This run uses the ASAP7 PDK with modified .lib files. The gates' delay, capacitance and power values were changed, so the results differ from those of the original ASAP7. The other PDK files (.lef, .gds, wire RC) are unchanged.

==> src/rtl/phys_reg_free_list_pkg.sv <==
// Shared rename-stage types and sizes: physical tag width, architectural
// register count and free-list geometry, plus the pointer-to-index helper.
package phys_reg_free_list_pkg;

  localparam int PHYS_TAG_W = 6;
  localparam int ARCH_REGS  = 32;
  localparam int FREE_DEPTH = 32;  // 2**PHYS_TAG_W - ARCH_REGS, power of two
  localparam int FREE_IDX_W = $clog2(FREE_DEPTH);

  typedef logic [PHYS_TAG_W-1:0] phys_tag_t;
  // Pointer = array index plus one wrap bit; arithmetic is modulo 2*FREE_DEPTH.
  typedef logic [FREE_IDX_W:0]   free_ptr_t;
  typedef logic [FREE_IDX_W-1:0] free_idx_t;

  // Array slot addressed by a wrap-bit pointer.
  function automatic free_idx_t ptr_index(input free_ptr_t ptr);
    return ptr[FREE_IDX_W-1:0];
  endfunction

endpackage

==> src/rtl/phys_reg_free_list_if.sv <==
// Renamer <-> free list handshake. The renamer (master) drives the controls
// and the returned tag; the free list (slave) publishes head tag and status.
interface phys_reg_free_list_if;
  import phys_reg_free_list_pkg::*;

  logic      en;
  logic      rewind;
  logic      take;
  phys_tag_t takeTag;
  logic      takeValid;
  logic      commitTake;
  logic      put;
  phys_tag_t putTag;
  free_ptr_t freeCount;
  logic      overflow;

  modport master (
    output en, rewind, take, commitTake, put, putTag,
    input  takeTag, takeValid, freeCount, overflow
  );

  modport slave (
    input  en, rewind, take, commitTake, put, putTag,
    output takeTag, takeValid, freeCount, overflow
  );

endinterface

==> src/rtl/phys_reg_free_list_free_tag_ram.sv <==
// Tag storage for the free list: one synchronous write port, one
// asynchronous read port. Reset preloads entry i with tag ARCH_REGS+i so the
// list starts full of the tags not used by the initial architectural mapping.
module free_tag_ram
  import phys_reg_free_list_pkg::*;
(
  input  logic      clk,
  input  logic      reset,
  input  logic      wr_en,
  input  free_idx_t wr_addr,
  input  phys_tag_t wr_data,
  input  free_idx_t rd_addr,
  output phys_tag_t rd_data
);

  phys_tag_t mem [FREE_DEPTH];

  genvar gi;
  generate
    for (gi = 0; gi < FREE_DEPTH; gi++) begin : g_entry
      // Per-entry register: async preload on reset, written when addressed.
      always_ff @(posedge clk or negedge reset) begin
        if (!reset) begin
          mem[gi] <= phys_tag_t'(ARCH_REGS + gi);
        end else if (wr_en && (wr_addr == free_idx_t'(gi))) begin
          mem[gi] <= wr_data;
        end
      end
    end
  endgenerate

  assign rd_data = mem[rd_addr];

endmodule

==> src/rtl/phys_reg_free_list.sv <==
// Circular free list of physical register tags. take_ptr advances on
// speculative allocation, commit_ptr on commit, put_ptr on release. A rewind
// snaps take_ptr back to commit_ptr so every uncommitted tag is reusable at
// once. Puts are bounded against commit_ptr so the uncommitted window
// commit_ptr..take_ptr is never overwritten.
module phys_reg_free_list
  import phys_reg_free_list_pkg::*;
(
  input  logic                  clk,
  input  logic                  reset,
  phys_reg_free_list_if.slave   bus
);

  free_ptr_t take_ptr;
  free_ptr_t commit_ptr;
  free_ptr_t put_ptr;
  logic      overflow_reg;

  free_ptr_t free_count;
  free_ptr_t put_gap;
  logic      take_ok;
  logic      commit_ok;
  logic      put_live;
  logic      put_room;
  logic      put_ok;
  free_ptr_t commit_next;
  phys_tag_t head_tag;

  assign free_count = put_ptr - take_ptr;
  assign put_gap    = put_ptr - commit_ptr;

  // A tag written this cycle only becomes visible after the edge, because
  // free_count is computed from registered pointers (no bypass).
  assign take_ok   = bus.en && bus.take && (free_count != '0) && !bus.rewind;
  assign commit_ok = bus.en && bus.commitTake && (commit_ptr != take_ptr);
  assign put_live  = bus.en && bus.put && (bus.putTag != '0);
  assign put_room  = put_gap < free_ptr_t'(FREE_DEPTH);
  assign put_ok    = put_live && put_room;

  assign commit_next = commit_ok ? commit_ptr + free_ptr_t'(1) : commit_ptr;

  // Pointer and error-flag update; a rewind takes the post-commit position.
  always_ff @(posedge clk or negedge reset) begin
    if (!reset) begin
      take_ptr     <= '0;
      commit_ptr   <= '0;
      put_ptr      <= free_ptr_t'(FREE_DEPTH);
      overflow_reg <= 1'b0;
    end else begin
      commit_ptr <= commit_next;
      if (bus.en && bus.rewind) begin
        take_ptr <= commit_next;
      end else if (take_ok) begin
        take_ptr <= take_ptr + free_ptr_t'(1);
      end
      if (put_ok) begin
        put_ptr <= put_ptr + free_ptr_t'(1);
      end
      if (put_live && !put_room) begin
        overflow_reg <= 1'b1;
      end
    end
  end

  free_tag_ram u_ram (
    .clk     (clk),
    .reset   (reset),
    .wr_en   (put_ok),
    .wr_addr (ptr_index(put_ptr)),
    .wr_data (bus.putTag),
    .rd_addr (ptr_index(take_ptr)),
    .rd_data (head_tag)
  );

  assign bus.takeTag   = head_tag;
  assign bus.takeValid = (free_count != '0);
  assign bus.freeCount = free_count;
  assign bus.overflow  = overflow_reg;

endmodule

==> src/flat_wrapper.sv <==
// flat-port wrapper written by rule: the top's interface ports become plain ports
module phys_reg_free_list_flat import phys_reg_free_list_pkg::*;
  (clk, reset, bus_en, bus_rewind, bus_take, bus_commitTake, bus_put, bus_putTag, bus_takeTag, bus_takeValid, bus_freeCount, bus_overflow);
  phys_reg_free_list_if bus_i ();
  input  logic clk;
  input  logic reset;
  input wire logic [$bits(bus_i.en)-1:0] bus_en;
  input wire logic [$bits(bus_i.rewind)-1:0] bus_rewind;
  input wire logic [$bits(bus_i.take)-1:0] bus_take;
  input wire logic [$bits(bus_i.commitTake)-1:0] bus_commitTake;
  input wire logic [$bits(bus_i.put)-1:0] bus_put;
  input wire logic [$bits(bus_i.putTag)-1:0] bus_putTag;
  output wire logic [$bits(bus_i.takeTag)-1:0] bus_takeTag;
  output wire logic [$bits(bus_i.takeValid)-1:0] bus_takeValid;
  output wire logic [$bits(bus_i.freeCount)-1:0] bus_freeCount;
  output wire logic [$bits(bus_i.overflow)-1:0] bus_overflow;
  assign bus_i.en = bus_en;
  assign bus_i.rewind = bus_rewind;
  assign bus_i.take = bus_take;
  assign bus_i.commitTake = bus_commitTake;
  assign bus_i.put = bus_put;
  assign bus_i.putTag = bus_putTag;
  assign bus_takeTag = bus_i.takeTag;
  assign bus_takeValid = bus_i.takeValid;
  assign bus_freeCount = bus_i.freeCount;
  assign bus_overflow = bus_i.overflow;
  phys_reg_free_list u_core (.clk(clk), .reset(reset), .bus(bus_i));
endmodule
==> config.mk <==
export PLATFORM = asap7
export DESIGN_NAME = phys_reg_free_list_flat
export DESIGN_NICKNAME = d
export VERILOG_FILES = /design/src/rtl/phys_reg_free_list_pkg.sv /design/src/rtl/phys_reg_free_list_if.sv /design/src/rtl/phys_reg_free_list_free_tag_ram.sv /design/src/rtl/phys_reg_free_list.sv /design/src/flat_wrapper.sv
export SDC_FILE = /design/constraint.sdc
export NUM_CORES = 1
export LEC_CHECK = 0
export ABC_AREA = 1
export BC_NLDM_LIB_FILES = /design/modified/asap7sc7p5t_AO_RVT_FF_nldm_211120.lib /design/modified/asap7sc7p5t_INVBUF_RVT_FF_nldm_220122.lib /design/modified/asap7sc7p5t_OA_RVT_FF_nldm_211120.lib /design/modified/asap7sc7p5t_SIMPLE_RVT_FF_nldm_211120.lib /design/modified/asap7sc7p5t_SEQ_RVT_FF_nldm_220123.lib
export BUFFER_PORTS_ARGS = -buffer_cell BUFx3_ASAP7_75t_R
export CAP_MARGIN = 5
export CORE_AREA = 1.5 1.5 26.7 26.9
export CORNER = BC
export DETAILED_ROUTE_END_ITERATION = 6
export DIE_AREA = 0 0 28.2 28.4
export REMOVE_ABC_BUFFERS = 1
export SETUP_SLACK_MARGIN = 10.0
export SLEW_MARGIN = 20
export SYNTH_ARGS = -nofsm -noshare
export SYNTH_HDL_FRONTEND = slang
export SYNTH_SLANG_ARGS = --single-unit
==> constraint.sdc <==
# times in ps, capacitances in fF
create_clock -name clk -period 355 [get_ports clk]
set_input_delay 71 -clock clk [delete_from_list [all_inputs] [get_ports clk]]
set_output_delay 71 -clock clk [all_outputs]
set_load 0.5 [all_outputs]
==> asap7_excerpts/config.mk <==
# From asap7/config.mk (excerpt)
# The design's config.mk overrides what is set with ?=.
export DONT_USE_CELLS          = *x1p*_ASAP7* *xp*_ASAP7*
export DONT_USE_CELLS          += SDF* ICG*
export PLACE_DENSITY ?= 0.60
export MIN_ROUTING_LAYER       ?= M2
export MIN_CLK_ROUTING_LAYER   ?= M4
export MAX_ROUTING_LAYER       ?= M7
==> asap7_excerpts/tech.lef <==
# From asap7/lef/asap7_tech_1x_201209.lef (excerpt)
LAYER M1
  TYPE ROUTING ;
  DIRECTION VERTICAL ;
  PITCH 0.036 ;
  WIDTH 0.018 ;
END M1
LAYER M2
  TYPE ROUTING ;
  DIRECTION HORIZONTAL ;
  WIDTH 0.018 ;
  PITCH 0.045 0.036 ;
END M2
LAYER M3
  TYPE ROUTING ;
  DIRECTION VERTICAL ;
  PITCH 0.036 ;
  WIDTH 0.018 ;
END M3
LAYER M4
  TYPE ROUTING ;
  DIRECTION HORIZONTAL ;
  PITCH 0.048 ;
  WIDTH 0.024 ;
END M4
LAYER M5
  TYPE ROUTING ;
  DIRECTION VERTICAL ;
  PITCH 0.048 ;
  WIDTH 0.024 ;
END M5
LAYER M6
  TYPE ROUTING ;
  DIRECTION HORIZONTAL ;
  PITCH 0.064 ;
  WIDTH 0.032 ;
END M6
LAYER M7
  TYPE ROUTING ;
  DIRECTION VERTICAL ;
  PITCH 0.064 ;
  WIDTH 0.032 ;
  TYPE ROUTING ;
  DIRECTION VERTICAL ;
END M7
# From asap7/lef/asap7sc7p5t_28_R_1x_220121a.lef (excerpt)
SITE asap7sc7p5t
  CLASS CORE ;
  SIZE 0.054 BY 0.270 ;
END asap7sc7p5t
==> asap7_excerpts/setRC.tcl <==
# From asap7/setRC.tcl (excerpt)
# kohm/um and fF/um, for estimates until the routed wires are extracted.
set_layer_rc -layer M2 -resistance 4.62311E-02 -capacitance 1.84542E-01
set_layer_rc -layer M3 -resistance 3.63251E-02 -capacitance 1.53955E-01
set_layer_rc -layer M4 -resistance 2.03083E-02 -capacitance 1.89434E-01
set_layer_rc -layer M5 -resistance 1.93005E-02 -capacitance 1.71593E-01
set_layer_rc -layer M6 -resistance 1.18619E-02 -capacitance 1.76146E-01
set_layer_rc -layer M7 -resistance 1.25311E-02 -capacitance 1.47030E-01
set_wire_rc -signal -resistance 3.23151E-02 -capacitance 1.73323E-01
set_wire_rc -clock -resistance 5.13971E-02 -capacitance 1.44549E-01
==> asap7_excerpts/modified/cells.lib <==
/* Modified .lib (not the original ASAP7 values) */
/* Excerpt of the modified library that the flow read. Cells: for some kinds of gate, the type with
   the most instances after synthesis of run 1. Some cells of the worst setup path after layout of
   run 1 are included. Delay tables are given for some arcs of that path, cut to the rows and
   columns near its slews and loads. Where several tables fit an arc's edges, the slowest sets its
   delay; tables that set no delay on this path are left out. The other tables are samples, cut to
   their first index points. All files have the units and conditions of the first. Everything else
   is left out. */
/* /design/modified/asap7sc7p5t_AO_RVT_FF_nldm_211120.lib (modified) */
library (asap7sc7p5t_AO_RVT_FF_nldm_211120) {
  delay_model : table_lookup;
  capacitive_load_unit (1,ff);
  leakage_power_unit : "1pW";
  time_unit : "1ps";
  voltage_unit : "1V";
  nom_voltage : 0.77;
  lu_table_template (delay_template_7x7_x1) {
    variable_1 : input_net_transition;
    variable_2 : total_output_net_capacitance;
  }
  power_lut_template (power_template_7x7_x1) {
    variable_1 : input_transition_time;
    variable_2 : total_output_net_capacitance;
  }
  cell (AOI21x1_ASAP7_75t_R) {
    area : 0.11664;
    leakage_power () {
      value : 66.2499;
    }
    pin (Y) {
      direction : output;
      function : "(!A1 * !B) + (!A2 * !B)";
      max_capacitance : 23.04;
      internal_power () {
        related_pin : "B";
        when : "(!A1 * !A2)";
        rise_power (power_template_7x7_x1) {
          index_1 ("5, 10");
          index_2 ("0.36, 0.72");
          values ( \
            "0.237104, 0.240595", \
            "0.233114, 0.235051" \
          );
        }
      }
    }
    pin (A1) {
      direction : input;
      capacitance : 1.23979;
    }
    pin (A2) {
      direction : input;
      capacitance : 1.08977;
    }
    pin (B) {
      direction : input;
      capacitance : 1.24162;
    }
  }
  cell (AOI22x1_ASAP7_75t_R) {
    area : 0.1458;
    pin (Y) {
      direction : output;
      function : "(!A1 * !B1) + (!A1 * !B2) + (!A2 * !B1) + (!A2 * !B2)";
      max_capacitance : 46.08;
      timing () {
        related_pin : "A1";
        timing_sense : negative_unate;
        timing_type : combinational;
        when : "(A2 * !B1 * B2)";
        cell_rise (delay_template_7x7_x1) {
          index_1 ("5, 10, 20");
          index_2 ("1.44, 2.88");
          values ( \
            "10.4002, 13.9198", \
            "11.8593, 15.4352", \
            "14.8245, 18.3888" \
          );
        }
        cell_fall (delay_template_7x7_x1) {
          index_1 ("5, 10, 20");
          index_2 ("0.72, 1.44");
          values ( \
            "5.79804, 7.28026", \
            "6.57143, 8.19265", \
            "7.69298, 9.52138" \
          );
        }
      }
    }
    pin (A1) {
      direction : input;
      capacitance : 1.19891;
    }
    pin (A2) {
      direction : input;
      capacitance : 1.33496;
    }
    pin (B1) {
      direction : input;
      capacitance : 1.10319;
    }
    pin (B2) {
      direction : input;
      capacitance : 1.24856;
    }
  }
}
/* /design/modified/asap7sc7p5t_INVBUF_RVT_FF_nldm_220122.lib (modified) */
library (asap7sc7p5t_INVBUF_RVT_FF_nldm_211120) {
  lu_table_template (delay_template_7x7_x1) {
    variable_1 : input_net_transition;
    variable_2 : total_output_net_capacitance;
  }
  cell (BUFx10_ASAP7_75t_R) {
    area : 0.20412;
    pin (Y) {
      direction : output;
      function : "A";
      max_capacitance : 368.64;
      timing () {
        related_pin : "A";
        timing_sense : positive_unate;
        timing_type : combinational;
        cell_fall (delay_template_7x7_x1) {
          index_1 ("5, 10, 20");
          index_2 ("23.04, 46.08");
          values ( \
            "25.454, 32.7826", \
            "27.3784, 34.723", \
            "31.3638, 38.7073" \
          );
        }
      }
    }
    pin (A) {
      direction : input;
      capacitance : 1.37546;
    }
  }
  cell (BUFx2_ASAP7_75t_R) {
    area : 0.0729;
    leakage_power () {
      value : 56.5361;
    }
    pin (Y) {
      direction : output;
      function : "A";
      max_capacitance : 92.16;
    }
    pin (A) {
      direction : input;
      capacitance : 0.594353;
    }
  }
  cell (BUFx3_ASAP7_75t_R) {
    area : 0.08748;
    pin (Y) {
      direction : output;
      function : "A";
      max_capacitance : 92.16;
      timing () {
        related_pin : "A";
        timing_sense : positive_unate;
        timing_type : combinational;
        cell_fall (delay_template_7x7_x1) {
          index_1 ("20, 40");
          index_2 ("1.44, 2.88, 5.76");
          values ( \
            "19.9107, 21.8079, 25.0113", \
            "25.3191, 27.3683, 30.7137" \
          );
        }
      }
    }
    pin (A) {
      direction : input;
      capacitance : 0.714318;
    }
  }
  cell (INVx1_ASAP7_75t_R) {
    area : 0.04374;
    leakage_power () {
      value : 22.8313;
    }
    pin (Y) {
      direction : output;
      function : "!A";
      max_capacitance : 46.08;
      timing () {
        related_pin : "A";
        timing_sense : negative_unate;
        timing_type : combinational;
        cell_rise (delay_template_7x7_x1) {
          index_1 ("5, 10, 20");
          index_2 ("0.72, 1.44, 2.88");
          values ( \
            "4.7877, 6.60815, 10.1729", \
            "6.15016, 8.15834, 11.707", \
            "8.0783, 10.7458, 14.9491" \
          );
        }
      }
    }
    pin (A) {
      direction : input;
      capacitance : 0.676879;
    }
  }
}
/* /design/modified/asap7sc7p5t_OA_RVT_FF_nldm_211120.lib (modified) */
library (asap7sc7p5t_OA_RVT_FF_nldm_211120) {
  lu_table_template (delay_template_7x7_x1) {
    variable_1 : input_net_transition;
    variable_2 : total_output_net_capacitance;
  }
  power_lut_template (power_template_7x7_x1) {
    variable_1 : input_transition_time;
    variable_2 : total_output_net_capacitance;
  }
  cell (OA21x2_ASAP7_75t_R) {
    area : 0.10206;
    leakage_power () {
      value : 89.9787;
    }
    pin (Y) {
      direction : output;
      function : "(A1 * B) + (A2 * B)";
      max_capacitance : 92.16;
      timing () {
        related_pin : "B";
        timing_sense : positive_unate;
        timing_type : combinational;
        when : "(A1 * A2)";
        cell_fall (delay_template_7x7_x1) {
          index_1 ("5, 10, 20, 40, 80");
          index_2 ("1.44, 2.88");
          values ( \
            "13.2158, 15.4247", \
            "14.9833, 17.1649", \
            "18.2243, 20.4454", \
            "23.0602, 25.3779", \
            "29.7897, 32.2903" \
          );
        }
      }
      timing () {
        related_pin : "B";
        timing_sense : positive_unate;
        timing_type : combinational;
        when : "(A1 * !A2)";
        cell_fall (delay_template_7x7_x1) {
          index_1 ("5, 10, 20, 40, 80");
          index_2 ("1.44, 2.88");
          values ( \
            "13.2157, 15.5085", \
            "14.9685, 17.2625", \
            "18.2585, 20.5739", \
            "22.9914, 25.4583", \
            "29.6147, 32.2722" \
          );
        }
      }
      internal_power () {
        related_pin : "B";
        when : "(!A1 * A2)";
        rise_power (power_template_7x7_x1) {
          index_1 ("5, 10, 20");
          index_2 ("1.44, 2.88");
          values ( \
            "0.203412, 0.212825", \
            "0.197885, 0.206673", \
            "0.193429, 0.199718" \
          );
        }
      }
    }
    pin (A1) {
      direction : input;
      capacitance : 0.810048;
    }
    pin (A2) {
      direction : input;
      capacitance : 0.849522;
    }
    pin (B) {
      direction : input;
      capacitance : 0.833581;
    }
  }
}
/* /design/modified/asap7sc7p5t_SIMPLE_RVT_FF_nldm_211120.lib (modified) */
library (asap7sc7p5t_SIMPLE_RVT_FF_nldm_250407) {
  lu_table_template (delay_template_7x7) {
    variable_1 : input_net_transition;
    variable_2 : total_output_net_capacitance;
  }
  cell (AND3x1_ASAP7_75t_R) {
    area : 0.08748;
    cell_leakage_power : 65.7719;
    leakage_power () {
      value : 65.7719;
    }
    pin (Y) {
      direction : output;
      function : "(A * B * C)";
      max_capacitance : 46.08;
      timing () {
        related_pin : "A";
        timing_sense : positive_unate;
        timing_type : combinational;
        cell_rise (delay_template_7x7) {
          index_1 ("5, 10");
          index_2 ("0.72, 1.44, 2.88");
          values ( \
            "15.0723, 17.522, 21.7049", \
            "16.2739, 18.7099, 22.8864" \
          );
        }
      }
    }
    pin (A) {
      direction : input;
      capacitance : 0.797053;
    }
    pin (B) {
      direction : input;
      capacitance : 0.747185;
    }
    pin (C) {
      direction : input;
      capacitance : 0.787409;
    }
  }
  cell (FAx1_ASAP7_75t_R) {
    area : 0.20412;
    cell_leakage_power : 154.156;
    leakage_power () {
      value : 154.156;
    }
    pin (CON) {
      direction : output;
      function : "(!A * !B) + (!A * !CI) + (!B * !CI)";
      max_capacitance : 46.08;
      timing () {
        related_pin : "A";
        timing_sense : negative_unate;
        timing_type : combinational;
        cell_rise (delay_template_7x7) {
          index_1 ("5, 10, 20");
          index_2 ("0.72, 1.44, 2.88");
          values ( \
            "17.5576, 22.2825, 31.6284", \
            "19.2505, 23.9913, 33.3649", \
            "22.3473, 27.0877, 36.485" \
          );
        }
      }
    }
    pin (SN) {
      direction : output;
      function : "(A * B * !CI) + (A * !B * CI) + (!A * B * CI) + (!A * !B * !CI)";
      max_capacitance : 46.08;
    }
    pin (A) {
      direction : input;
      capacitance : 2.20674;
    }
    pin (B) {
      direction : input;
      capacitance : 2.42134;
    }
    pin (CI) {
      direction : input;
      capacitance : 1.78339;
    }
  }
  cell (NAND2x1_ASAP7_75t_R) {
    area : 0.08748;
    cell_leakage_power : 79.5949;
    leakage_power () {
      value : 79.5949;
    }
    pin (Y) {
      direction : output;
      function : "(!A) + (!B)";
      max_capacitance : 46.08;
      timing () {
        related_pin : "A";
        timing_sense : negative_unate;
        timing_type : combinational;
        cell_rise (delay_template_7x7) {
          index_1 ("5, 10, 20");
          index_2 ("0.72, 1.44");
          values ( \
            "7.59984, 9.56206", \
            "9.2061, 11.18", \
            "12.0484, 14.3971" \
          );
        }
      }
    }
    pin (A) {
      direction : input;
      capacitance : 1.40267;
    }
    pin (B) {
      direction : input;
      capacitance : 1.40471;
    }
  }
  cell (NOR2x1_ASAP7_75t_R) {
    area : 0.08748;
    cell_leakage_power : 41.2856;
    leakage_power () {
      value : 41.2856;
    }
    pin (Y) {
      direction : output;
      function : "(!A * !B)";
      max_capacitance : 46.08;
      timing () {
        related_pin : "A";
        timing_sense : negative_unate;
        timing_type : combinational;
        cell_rise (delay_template_7x7) {
          index_1 ("5, 10, 20");
          index_2 ("0.72, 1.44");
          values ( \
            "7.07036, 9.03887", \
            "8.34035, 10.3717", \
            "9.97651, 12.3984" \
          );
        }
      }
    }
    pin (A) {
      direction : input;
      capacitance : 1.02407;
    }
    pin (B) {
      direction : input;
      capacitance : 1.03794;
    }
  }
  cell (OR4x1_ASAP7_75t_R) {
    area : 0.10206;
    cell_leakage_power : 70.3388;
    leakage_power () {
      value : 70.3388;
    }
    pin (Y) {
      direction : output;
      function : "(A) + (B) + (C) + (D)";
      max_capacitance : 46.08;
      timing () {
        related_pin : "A";
        timing_sense : positive_unate;
        timing_type : combinational;
        cell_fall (delay_template_7x7) {
          index_1 ("10, 20, 40");
          index_2 ("1.44, 2.88");
          values ( \
            "31.5223, 37.3017", \
            "34.8319, 40.6054", \
            "40.9553, 46.8326" \
          );
        }
      }
    }
    pin (A) {
      direction : input;
      capacitance : 0.722623;
    }
    pin (B) {
      direction : input;
      capacitance : 0.67501;
    }
    pin (C) {
      direction : input;
      capacitance : 0.673567;
    }
    pin (D) {
      direction : input;
      capacitance : 0.693487;
    }
  }
  cell (TIEHIx1_ASAP7_75t_R) {
    area : 0.04374;
    cell_leakage_power : 0.700525;
    leakage_power () {
      value : 0.700525;
    }
    pin (H) {
      direction : output;
      function : "1";
    }
  }
  cell (XOR2x2_ASAP7_75t_R) {
    area : 0.16038;
    cell_leakage_power : 94.632;
    leakage_power () {
      value : 94.632;
    }
    pin (Y) {
      direction : output;
      function : "(A * !B) + (!A * B)";
      max_capacitance : 92.16;
      timing () {
        related_pin : "A";
        timing_sense : non_unate;
        timing_type : combinational;
        cell_rise (delay_template_7x7) {
          index_1 ("5, 10");
          index_2 ("1.44, 2.88, 5.76");
          values ( \
            "21.3585, 23.7489, 27.8181", \
            "22.7152, 25.1094, 29.1778" \
          );
        }
      }
    }
    pin (A) {
      direction : input;
      capacitance : 1.2647;
    }
    pin (B) {
      direction : input;
      capacitance : 1.37381;
    }
  }
}
/* /design/modified/asap7sc7p5t_SEQ_RVT_FF_nldm_220123.lib (modified) */
library (asap7sc7p5t_SEQ_RVT_FF_nldm_220123) {
  lu_table_template (delay_template_7x7) {
    variable_1 : input_net_transition;
    variable_2 : total_output_net_capacitance;
  }
  power_lut_template (passive_power_template_7x1) {
    variable_1 : input_transition_time;
  }
  cell (DFFASRHQNx1_ASAP7_75t_R) {
    area : 0.37908;
    leakage_power () {
      value : 198.298;
    }
    pin (QN) {
      direction : output;
      function : "IQN";
      max_capacitance : 46.08;
      timing () {
        related_pin : "CLK";
        timing_sense : non_unate;
        timing_type : rising_edge;
        cell_fall (delay_template_7x7) {
          index_1 ("5, 10, 20");
          index_2 ("1.44, 2.88");
          values ( \
            "48.5288, 56.1079", \
            "50.3735, 57.9534", \
            "53.7287, 61.3189" \
          );
        }
      }
    }
    pin (CLK) {
      direction : input;
      capacitance : 0.508184;
      internal_power () {
        when : "(!D * !RESETN * !SETN * !QN)";
        rise_power (passive_power_template_7x1) {
          index_1 ("5, 10");
          values ( \
            "0.204045, 0.201093" \
          );
        }
      }
    }
    pin (D) {
      direction : input;
      capacitance : 0.629663;
    }
    pin (RESETN) {
      direction : input;
      capacitance : 0.810938;
    }
    pin (SETN) {
      direction : input;
      capacitance : 1.1761;
    }
    ff (IQN,IQNN) {
      clear : "!SETN";
      clocked_on : "CLK";
      next_state : "!D";
      preset : "!RESETN";
    }
  }
}
Results with the modified .lib:
; ---- Cells and area after synthesis of run 1, for the excerpt's cell types
[synth_cells_by_type]
columns = cell_type, count, total_area_um2
row1 = AOI21x1, 386, 45.023
row2 = INVx1, 216, 9.448
row3 = DFFASRHQNx1, 211, 79.986
row4 = OA21x2, 105, 10.716
row5 = BUFx2, 88, 6.415
row6 = AND3x1, 54, 4.724
row7 = NAND2x1, 39, 3.412
row8 = NOR2x1, 30, 2.624
row9 = XOR2x2, 22, 3.528
row10 = AOI22x1, 15, 2.187
row11 = BUFx3, 15, 1.312
row12 = OR4x1, 12, 1.225
row13 = FAx1, 1, 0.204
row14 = TIEHIx1, 1, 0.044
row15 = types not in the excerpt (20), 145, 17.977
row16 = all cells, 1340, 188.826

; ---- Slew, load and delay along the final worst setup path of run 1
; With extracted wires. A load is pins plus wire; the timer also models wire resistance, so a delay can differ from the table's value at that load.
[layout_launch]
kind = reg2out
launch_clk_at_ps = 75.4
[layout_arcs]
columns = cell_type, pins, edge_in_out, input_wire_delay_ps, input_transition_ps, fanout, output_load_fF, arc_delay_ps, t_out_ps
row1 = DFFASRHQNx1, CLK to QN, rise to fall, 0.0, 15.6, 2, 1.98, 55.0, 130.5
row2 = BUFx3, A to Y, fall to fall, 0.2, 27.1, 3, 4.66, 25.5, 156.2
row3 = BUFx10, A to Y, fall to fall, 0.6, 14.5, 24, 28.07, 24.5, 181.3
row4 = OA21x2, B to Y, fall to fall, 17.9, 60.5, 1, 1.13, 26.0, 225.2
row5 = OA21x2, B to Y, fall to fall, 0.1, 8.9, 1, 1.89, 15.2, 240.5
row6 = OR4x1, A to Y, fall to fall, 0.4, 10.8, 1, 1.60, 32.3, 273.1
row7 = AOI22x1, A1 to Y, fall to rise, 0.3, 18.4, 1, 1.51, 14.5, 287.9
row8 = AOI22x1, A1 to Y, rise to fall, 0.2, 17.8, 1, 1.42, 9.1, 297.2
row9 = BUFx3, A to Y, fall to fall, 0.2, 23.0, 1, 0.75, 19.8, 317.2
[layout_capture]
arrival_ps = 317.3
required_time_ps = 284.0
setup_slack_ps = -33.3

Results with the modified .lib:
==> flow_summary.yaml, run 1 <==
yosys:
  yosys.area.top_type: "DFFASRHQNx1"
  synth_cells: 1340
  synth_area_leaders: "DFFASRHQNx1 42%, AOI21x1 24%, OA21x2 5.7%, INVx1 5.0%, BUFx2 3.4%"
  synth-seq-area-share: 0.4236
  avgSynthCellArea_um2: 0.1409
  synth_top_cell_area_share: 0.4236
  ys_seq_elements: 211
  ys_types: 34
  netlist_area_um2: 188.8
  synth_warnings: 1
run_status:
  violations: "negative setup slack"
  status: "complete, but fails checks"
sta:
  maxSlewViolCount: 0
  setup_viol: 9
  hold_viol: 0
  fmax_mhz: 2575
  fin_crit_ps: 388.3
  clock_skew_ps: 6.548
  max-slew-margin-rel: 0.4908
  rsz0062_at_grt: "yes"
  fin_ws_ps: -33.32
  tightest_slew_ps: 162.9
  layout_worst_path_cycle_share: 1.094
power:
  p_leak_nw: 84.58
  power.density_nw_per_um2: 19680
  internal-power_mw: 1.846
  p_sw_frac: 0.5564
  power.switching_mw: 2.316
  peakVddDrop_mv: 6.931
  seqPwrFrac: 0.209
  p_clk_frac: 0.134
  combPwrFrac: 0.657
clock_network:
  cts_buffers: 14
  cts_max_level: 1
  root_buffer: "BUFx8"
  clk_latency_ps: 76
  clock_sinks: 211
  clk_pin_slew_ps: 16
  cts_tree: "built"
  clockBufferDepth: 3
global_route:
  m3_usage: 0.1449
  grt_pass1_wl_mm: 7.256
  gr-max-usage-layer: "M2"
  grt_use_m2: 0.1782
  grt.m4_usage: 0.01770
  grt_usage: 0.07245
  grt_pass1_vias: 11546
  grt_max_degree: 53
  grt_overflow: 0
final_layout:
  nFillCells: 2846
  area_growth_pct: 12.02
  layout_common_cells: "386 x AOI21x1, 213 x INVx1, 211 x DFFASRHQNx1, 211 x TIEHIx1, 105 x OA21x2"
  top_register: "u_core.u_ram.mem"
  ff_latch_area_um2: 79.99
  drive_above_1_share: 0.1859
  multi_input_area_um2: 89.67
  finish.instance_area_um2: 211.5
  nets: 1557
  largest_register_ff_count: 192
  n_antenna_cell: 0
  final_common_cell: "AOI21x1"
floorplanning:
  placementRows: 93
  die_y_um: 28.40
  dieArea_um2: 800.9
  die_w_um: 28.20
  core_um2: 631.9
  io_pins: 27
  start_util: 0.2988
critical_path:
  worstPathRequired_ps: 284
  cp.arrival_ps: 317
  r2r-end: "u_core.u_ram.mem[176]"
  startpoint_type: "flop"
  cp-startpoint: "u_core.take_ptr[1]"
  path_class: "flop to output pin"
  cp-end-kind: "output pin"
  reg2reg_from: "u_core.put_ptr[3]"
  regToRegSetupSlack_ps: 23
  crit_fanout: 24
  r2r_cells: 9
job:
  cap_violations: 0
place:
  dp_hpwl_mm: 3.170
  pre_cts_ws_ps: 37.66
  gp_congestion: 0.5652
  place_area_um2: 202.5
  port_buffers: 26
detailed_routing:
  routed_wl_mm: 4.895
  avgViaCountPerCell: 7.630
  drt_iter0_markers: 210
  wire_per_inst_um: 2.747
  first_pass_iters: 4
  num_vias: 13597
  antenna_left: 0
  drc: 0
hold_path:
  hp-class: "primary input to asynchronous set/reset pin"
[routing by layer]
metal	share of wire	wire length [µm]	up-vias
M7	0	0	-
M1	-	-	4653
M6	0	0	0
M2	0.38	1868	7956
M5	0.022	110	0
M3	0.49	2378	920
M4	0.11	537	68
[cells by family after synthesis]
| group | synth area share |
|---|---|
| fa+ha+maj | 0.001081 |
| xor+xnor | 0.02378 |
| buf+inv | 0.1026 |
| other cells | 0.0002316 |
| simple gates | 0.08779 |
| flops | 0.4236 |
| compound gates | 0.3609 |
[how the worst max path moves through the flow]
stage	end	slack, ps	cells past startpoint
after floorplan	bus_takeTag[2]	-385	6
after global placement	bus_takeTag[2]	41	7
after detailed placement	bus_takeTag[0]	38	7
after CTS	bus_takeTag[1]	-31	9
after global routing	bus_takeTag[1]	-39	8
final	bus_takeTag[0]	-33	8
[final cells by class]
cell class / count / area share
tie: 211 / 0.04363
inverter: 221 / 0.04632
multi-input combinational: 795 / 0.4239
sequential: 211 / 0.3781
clock inverter: 3 / 0.003584
timing repair buffer: 89 / 0.04873
clock buffer: 19 / 0.02357
tap: 233 / 0.03212
[cell usage after synthesis]
cell and instances:
AND2x2 28, AND3x1 54, OR2x2 1, NOR3x1 5, OA21x2 105, AND2x4 1
DFFASRHQNx1 211, TIEHIx1 1, INVx3 1, AOI221x1 4, NAND3x1 3, INVx1 216
INVx2 4, AO21x1 29, NAND2x1 39, BUFx3 15, FAx1 1, BUFx12f 5
NOR2x1 30, OAI22x1 1, BUFx6f 4, XNOR2x2 6, AND4x1 1, AOI22x1 15
AOI21x1 386, OR3x1 1, BUFx2 88, OR4x1 12, OAI21x1 12, AO31x2 1
AO22x1 1, AO221x1 34, XOR2x2 22, NOR2x2 3
[critical path: stages (launching register included)]
cell and delay (ps):
DFFASRHQNx1 55, BUFx3 26, BUFx10 24, OA21x2 26, OA21x2 15, OR4x1 32
AOI22x1 15, AOI22x1 9, BUFx3 20
[power groups by stage]
stage | combinational [mW] | sequential, mW | clock (mW)
CTS | 2.71 | 0.873 | 0.563
global route | 2.86 | 0.885 | 0.588
finish | 2.73 | 0.870 | 0.558
detailed placement | 2.60 | 0.890 | 0
global placement | 2.59 | 0.888 | 0
floorplan | 2.03 | 1.01 | 0
[stage by stage]
| step | cells | util | power, mW | TNS [ps] | hold WS (ps) |
|---|---|---|---|---|---|
| after floorplan | 1438 | - | 3.039 | -31139 | 40.05 |
| after global placement | 1739 | 0.3204 | 3.479 | 0 | 49.05 |
| after detailed placement | 1739 | 0.3204 | 3.491 | 0 | 49.50 |
| after CTS | 1780 | 0.3341 | 4.150 | -218.5 | 6.300 |
| after global routing | 1782 | 0.3348 | 4.331 | -308.7 | 3.797 |
| final | 1782 | 0.3348 | 4.163 | -222.1 | 5.969 |
[repair_timing]
action	in CTS	in global routing
pin swaps	7	10
setup buffers	11	2
endpoints found under the setup margin	12	12
gates resized for setup	37	4
endpoints found under the hold margin	15	0
cloned	7	0
hold buffers	1	0
(Power assumes the default switching activity.)
==> run 2: changes to the inputs <==
==> constraint.sdc (replaced) <==
# times in ps, capacitances in fF
create_clock -name clk -period 355 [get_ports clk]
set_input_delay 35.5 -clock clk [delete_from_list [all_inputs] [get_ports clk]]
set_output_delay 35.5 -clock clk [all_outputs]
set_load 0.5 [all_outputs]
Results with the modified .lib:
==> flow_summary.yaml, run 2 (synthesis gave the netlist of run 1 again) <==
floorplanning:
  placementRows: 93
  die_y_um: 28.40
  start_util: 0.2988
  die_w_um: 28.20
  io_pins: 27
  core_um2: 631.9
  dieArea_um2: 800.9
critical_path:
  cp.arrival_ps: 316
  worstPathRequired_ps: 320
  path_class: "flop to output pin"
  startpoint_type: "flop"
  reg2reg_from: "u_core.take_ptr[0]"
  r2r_cells: 14
  cp-startpoint: "u_core.take_ptr[1]"
  crit_fanout: 17
  cp-end-kind: "output pin"
sta:
  layout_worst_path_cycle_share: 0.9896
  hold_viol: 0
  clock_skew_ps: 6.639
  final.setup.tns_ps: 0
  tightest_slew_ps: 190.3
  max-slew-margin-rel: 0.4053
  fmax_mhz: 2847
  setup_viol: 0
  fin_crit_ps: 351.3
  rsz0062_at_grt: "yes"
  maxSlewViolCount: 0
power:
  seqPwrFrac: 0.208
  p_leak_nw: 85.17
  p_clk_frac: 0.132
  power.switching_mw: 2.314
  power.density_nw_per_um2: 19600
  internal-power_mw: 1.859
  peakVddDrop_mv: 5.827
  p_sw_frac: 0.5544
  combPwrFrac: 0.660
detailed_routing:
  routed_wl_mm: 4.923
  wire_per_inst_um: 2.721
  antenna_left: 0
  num_vias: 13592
  first_pass_iters: 4
  avgViaCountPerCell: 7.514
  drt_iter0_markers: 268
  drc: 0
place:
  gp_congestion: 0.5664
  port_buffers: 26
  dp_hpwl_mm: 3.119
final_layout:
  nets: 1582
  drive_above_1_share: 0.1980
  top_register: "u_core.u_ram.mem"
  final_util: 0.3369
  n_antenna_cell: 0
  layout_common_cells: "386 x AOI21x1, 215 x INVx1, 211 x DFFASRHQNx1, 211 x TIEHIx1, 105 x OA21x2"
  largest_register_ff_count: 192
  final_common_cell: "AOI21x1"
  area_growth_pct: 12.75
clock_network:
  root_buffer: "BUFx8"
  clk_pin_slew_ps: 17
  clockBufferDepth: 3
  cts_max_level: 1
  cts_tree: "built"
  clock_sinks: 211
  clk_latency_ps: 75
  cts_buffers: 14
hold_path:
  min_path_cells: 6
  hp-class: "primary input to flop"
  hold_path_startpoint: "bus_take"
job:
  cap_violations: 0
global_route:
  grt_pass1_wl_mm: 7.229
  grt_overflow: 0
  grt_usage: 0.07202
  grt_max_degree: 62
  grt_pass1_vias: 11623
run_status:
  status: "completed"
## run 2: changes by cell type in the layout (fill, tap and decap cells not counted), moves of 2 or more
cell    delta
BUFx10     -2
INVx2      -3
BUFx2     +18
BUFx8      +5
INVx1      +2
BUFx3      +8
BUFx4f     +2
## run 2: metrics by stage
stage               hold WS [ps]  power, mW  area, µm²  instances  setup WS, ps
floorplan                  4.550      3.039      188.4       1438        -349.6
global placement           35.95      3.469      202.2       1741         52.23
detailed placement         36.05      3.485      202.2       1741         48.40
CTS                       0.8319      4.149      212.3       1804         5.363
global route               2.159      4.336      212.9       1809        -3.952
finish                    0.2439      4.173      212.9       1809         3.691
## run 2: timing repair
item / CTS / global route
setup buffers: 15 / 3
gates cloned: 6 / 1
hold endpoints to repair: 51 / 7
pin swaps: 6 / 2
endpoints found under the setup margin: 8 / 8
gates resized for setup: 37 / 5
hold buffers: 18 / 1
## run 2: area by class of cell
| cell class | count | area (µm²) |
|---|---|---|
| inverter | 221 | 9.783 |
| timing repair buffer | 114 | 12.06 |
| fill | 2894 | 419.0 |
| sequential | 211 | 79.99 |
| clock inverter | 2 | 0.2187 |
| multi-input combinational | 795 | 89.48 |
| tap | 233 | 6.794 |
| clock buffer | 22 | 5.351 |
| tie | 211 | 9.229 |
## run 2: final timing paths
check	endpoint	slack (ps)
worst max register to register	u_core.take_ptr[4]	28
worst max-delay path	bus_takeTag[4]	4
min in group asynchronous	u_core.put_ptr[3]	3
worst min-delay path	u_core.take_ptr[5]	0.2
max in group asynchronous	u_core.u_ram.mem[94]	236
worst min register to register	u_core.u_ram.mem[79]	49
## run 2: power groups by stage
stage / logic [mW] / registers [mW] / clock network [mW]
5_1_grt: 2.87 / 0.885 / 0.583
4_1_cts: 2.72 / 0.873 / 0.560
2_1_floorplan: 2.03 / 1.01 / 0
6_report: 2.75 / 0.869 / 0.551
3_3_place_gp: 2.58 / 0.891 / 0
3_5_place_dp: 2.59 / 0.894 / 0
## run 2: routing by layer
metal | GRT usage | routed length, µm
M7 | 0 | 0
M4 | 0.01191 | 498
M5 | 0.008581 | 78
M6 | 0 | 0
M3 | 0.1475 | 2432
M2 | 0.1811 | 1912
## run 2: critical path, stage by stage (launching register included)
cell         delay, ps
DFFASRHQNx1         62
BUFx3               25
NOR2x1              20
BUFx10              31
AO221x1             25
OA21x2              22
OAI21x1             13
AOI22x1             14
BUFx3               19
==> run 3: changes to the inputs <==
--- a/config.mk
+++ b/config.mk
@@ -13,7 +13,6 @@
 export CORNER = BC
 export DETAILED_ROUTE_END_ITERATION = 6
 export DIE_AREA = 0 0 28.2 28.4
-export REMOVE_ABC_BUFFERS = 1
 export SETUP_SLACK_MARGIN = 10.0
 export SLEW_MARGIN = 20
 export SYNTH_ARGS = -nofsm -noshare
Results with the modified .lib:
==> flow_summary.yaml, run 3 (synthesis gave the netlist of run 1 again) <==
run_status:
  status: "completed"
clock_network:
  cts_tree: "built"
  cts_max_level: 1
  root_buffer: "BUFx8"
  cts_buffers: 14
  clock_sinks: 211
  clockBufferDepth: 3
  clk_pin_slew_ps: 16
  clk_latency_ps: 75
detailed_routing:
  drt_iter0_markers: 283
  num_vias: 13798
  antenna_left: 0
  drc: 0
  m2Wirelength_mm: 1.891
  route.m4.wl_um: 555
  routed_wl_mm: 5.030
  avgViaCountPerCell: 7.577
  wire_per_inst_um: 2.762
  routed-wl-m3_mm: 2.521
  first_pass_iters: 4
sta:
  maxSlewViolCount: 0
  fmax_mhz: 2837
  hold_viol: 0
  layout_worst_path_cycle_share: 0.9928
  rsz0062_at_grt: "yes"
  max-slew-margin-rel: 0.3497
  clock_skew_ps: 6.774
  setup_viol: 0
  fin_crit_ps: 352.4
  tightest_slew_ps: 208.1
  hold-worst-slack_ps: 4.853
global_route:
  grt_usage: 0.07446
  grt_pass1_wl_mm: 7.420
  grt_max_degree: 46
  grt_pass1_vias: 11835
  grt_overflow: 0
floorplanning:
  die_y_um: 28.40
  start_util: 0.2988
  io_pins: 27
  dieArea_um2: 800.9
  core_um2: 631.9
  die_w_um: 28.20
  placementRows: 93
critical_path:
  cp_num_cells: 9
  r2r_cells: 14
  cp_slowest_cell: "DFFASRHQNx1"
  crit_fanout: 13
  critPathTopFamily: "buffers and inverters"
  startpoint_type: "flop"
  cp-end-kind: "output pin"
  path_class: "flop to output pin"
  path_cells: "BUFx3 > BUFx6f > BUFx12f > OA21x2 > OA21x2 > OR4x1 > AOI22x1 > AOI22x1 > BUFx3"
  critPathMaxStageDelay_ps: 58
  cp.arrival_ps: 317
  critical_path_buf_inv_count: 4
  worstPathRequired_ps: 320
hold_path:
  min_path_cells: 4
  hp-class: "primary input to flop"
power:
  p_leak_nw: 85.87
  p_total_mw: 4.176
  power.density_nw_per_um2: 19500
  peakVddDrop_mv: 7.250
final_layout:
  nets: 1597
  drive_above_1_share: 0.2053
  nFillCells: 2861
  final_common_cell: "AOI21x1"
  layout_common_cells: "386 x AOI21x1, 214 x INVx1, 211 x DFFASRHQNx1, 211 x TIEHIx1, 105 x OA21x2"
  top_register: "u_core.u_ram.mem"
  area_growth_pct: 13.43
  n_antenna_cell: 0
  ff_latch_area_um2: 79.99
  final_util: 0.3390
  multi_input_area_um2: 89.54
  fin_cells: 1821
  largest_register_ff_count: 192
place:
  dp_hpwl_mm: 3.144
  gp_congestion: 0.5741
  place_inst: 1747
  port_buffers: 26
job:
  cap_violations: 0
==> run 3: what timing repair did <==
item,4_1_cts,5_1_grt
setup buffers,14,4
pin swaps,6,11
hold buffers,23,0
cloned,12,0
endpoints found under the setup margin,6,7
resized for setup,52,2
endpoints found under the hold margin,61,0
==> run 3: worst reg2reg max path, stage delays in order, from the launching register on <==
cell	delay, ps
DFFASRHQNx1	56
BUFx3	24
BUFx6f	16
NOR2x2	10
FAx1	26
BUFx3	23
XOR2x2	20
NAND2x1	10
NOR3x1	14
BUFx3	20
AOI21x1	29
NOR3x1	17
BUFx2	22
AOI21x1	8
BUFx2	16
==> run 3: metrics by stage <==
stage	setup TNS [ps]	worst slack (ps)	instance area [µm²]
final	0	2.564	214.2
after global routing	-45.81	-8.846	214.2
after CTS	0	3.475	213.7
after detailed placement	0	47.41	202.9
after global placement	0	51.58	202.9
after floorplan	0	59.97	198.0
==> run 3: power breakdown <==
group	internal (mW)	switching [mW]	leakage, nW	total, mW
combinational	0.940	1.85	59.3	2.79
clock	0.184	0.331	3.05	0.514
sequential	0.729	0.140	23.6	0.869
total	1.85	2.32	85.9	4.18
==> run 3: layer usage <==
| metal | track usage | part of all wire |
|---|---|---|
| M3 | 0.1549 | 0.50 |
| M2 | 0.1814 | 0.38 |
| M4 | 0.01626 | 0.11 |
| M6 | 0 | 0 |
| M5 | 0.008232 | 0.012 |
| M7 | 0 | 0 |
==> run 3: cell type report <==
cell class	count	area share
Tie cell	211	0.04309
Timing Repair Buffer	129	0.06528
Inverter	221	0.04581
Sequential cell	211	0.3735
Clock inverter	2	0.0008169
Multi-Input combinational cell	795	0.4180
Tap cell	233	0.03172
Clock buffer	19	0.02178
==> run 3: final timing paths <==
path / endpoint / start / slack, ps
worst min register to register: u_core.bus.overflow / u_core.bus.overflow / 46
worst min-delay path: u_core.bus.overflow / bus_en / 5
min in group asynchronous: u_core.u_ram.mem[185] / reset / 13
worst max-delay path: bus_takeTag[4] / u_core.take_ptr[1] / 3
worst max register to register: u_core.take_ptr[4] / u_core.take_ptr[0] / 24
max in group asynchronous: u_core.u_ram.mem[40] / reset / 229
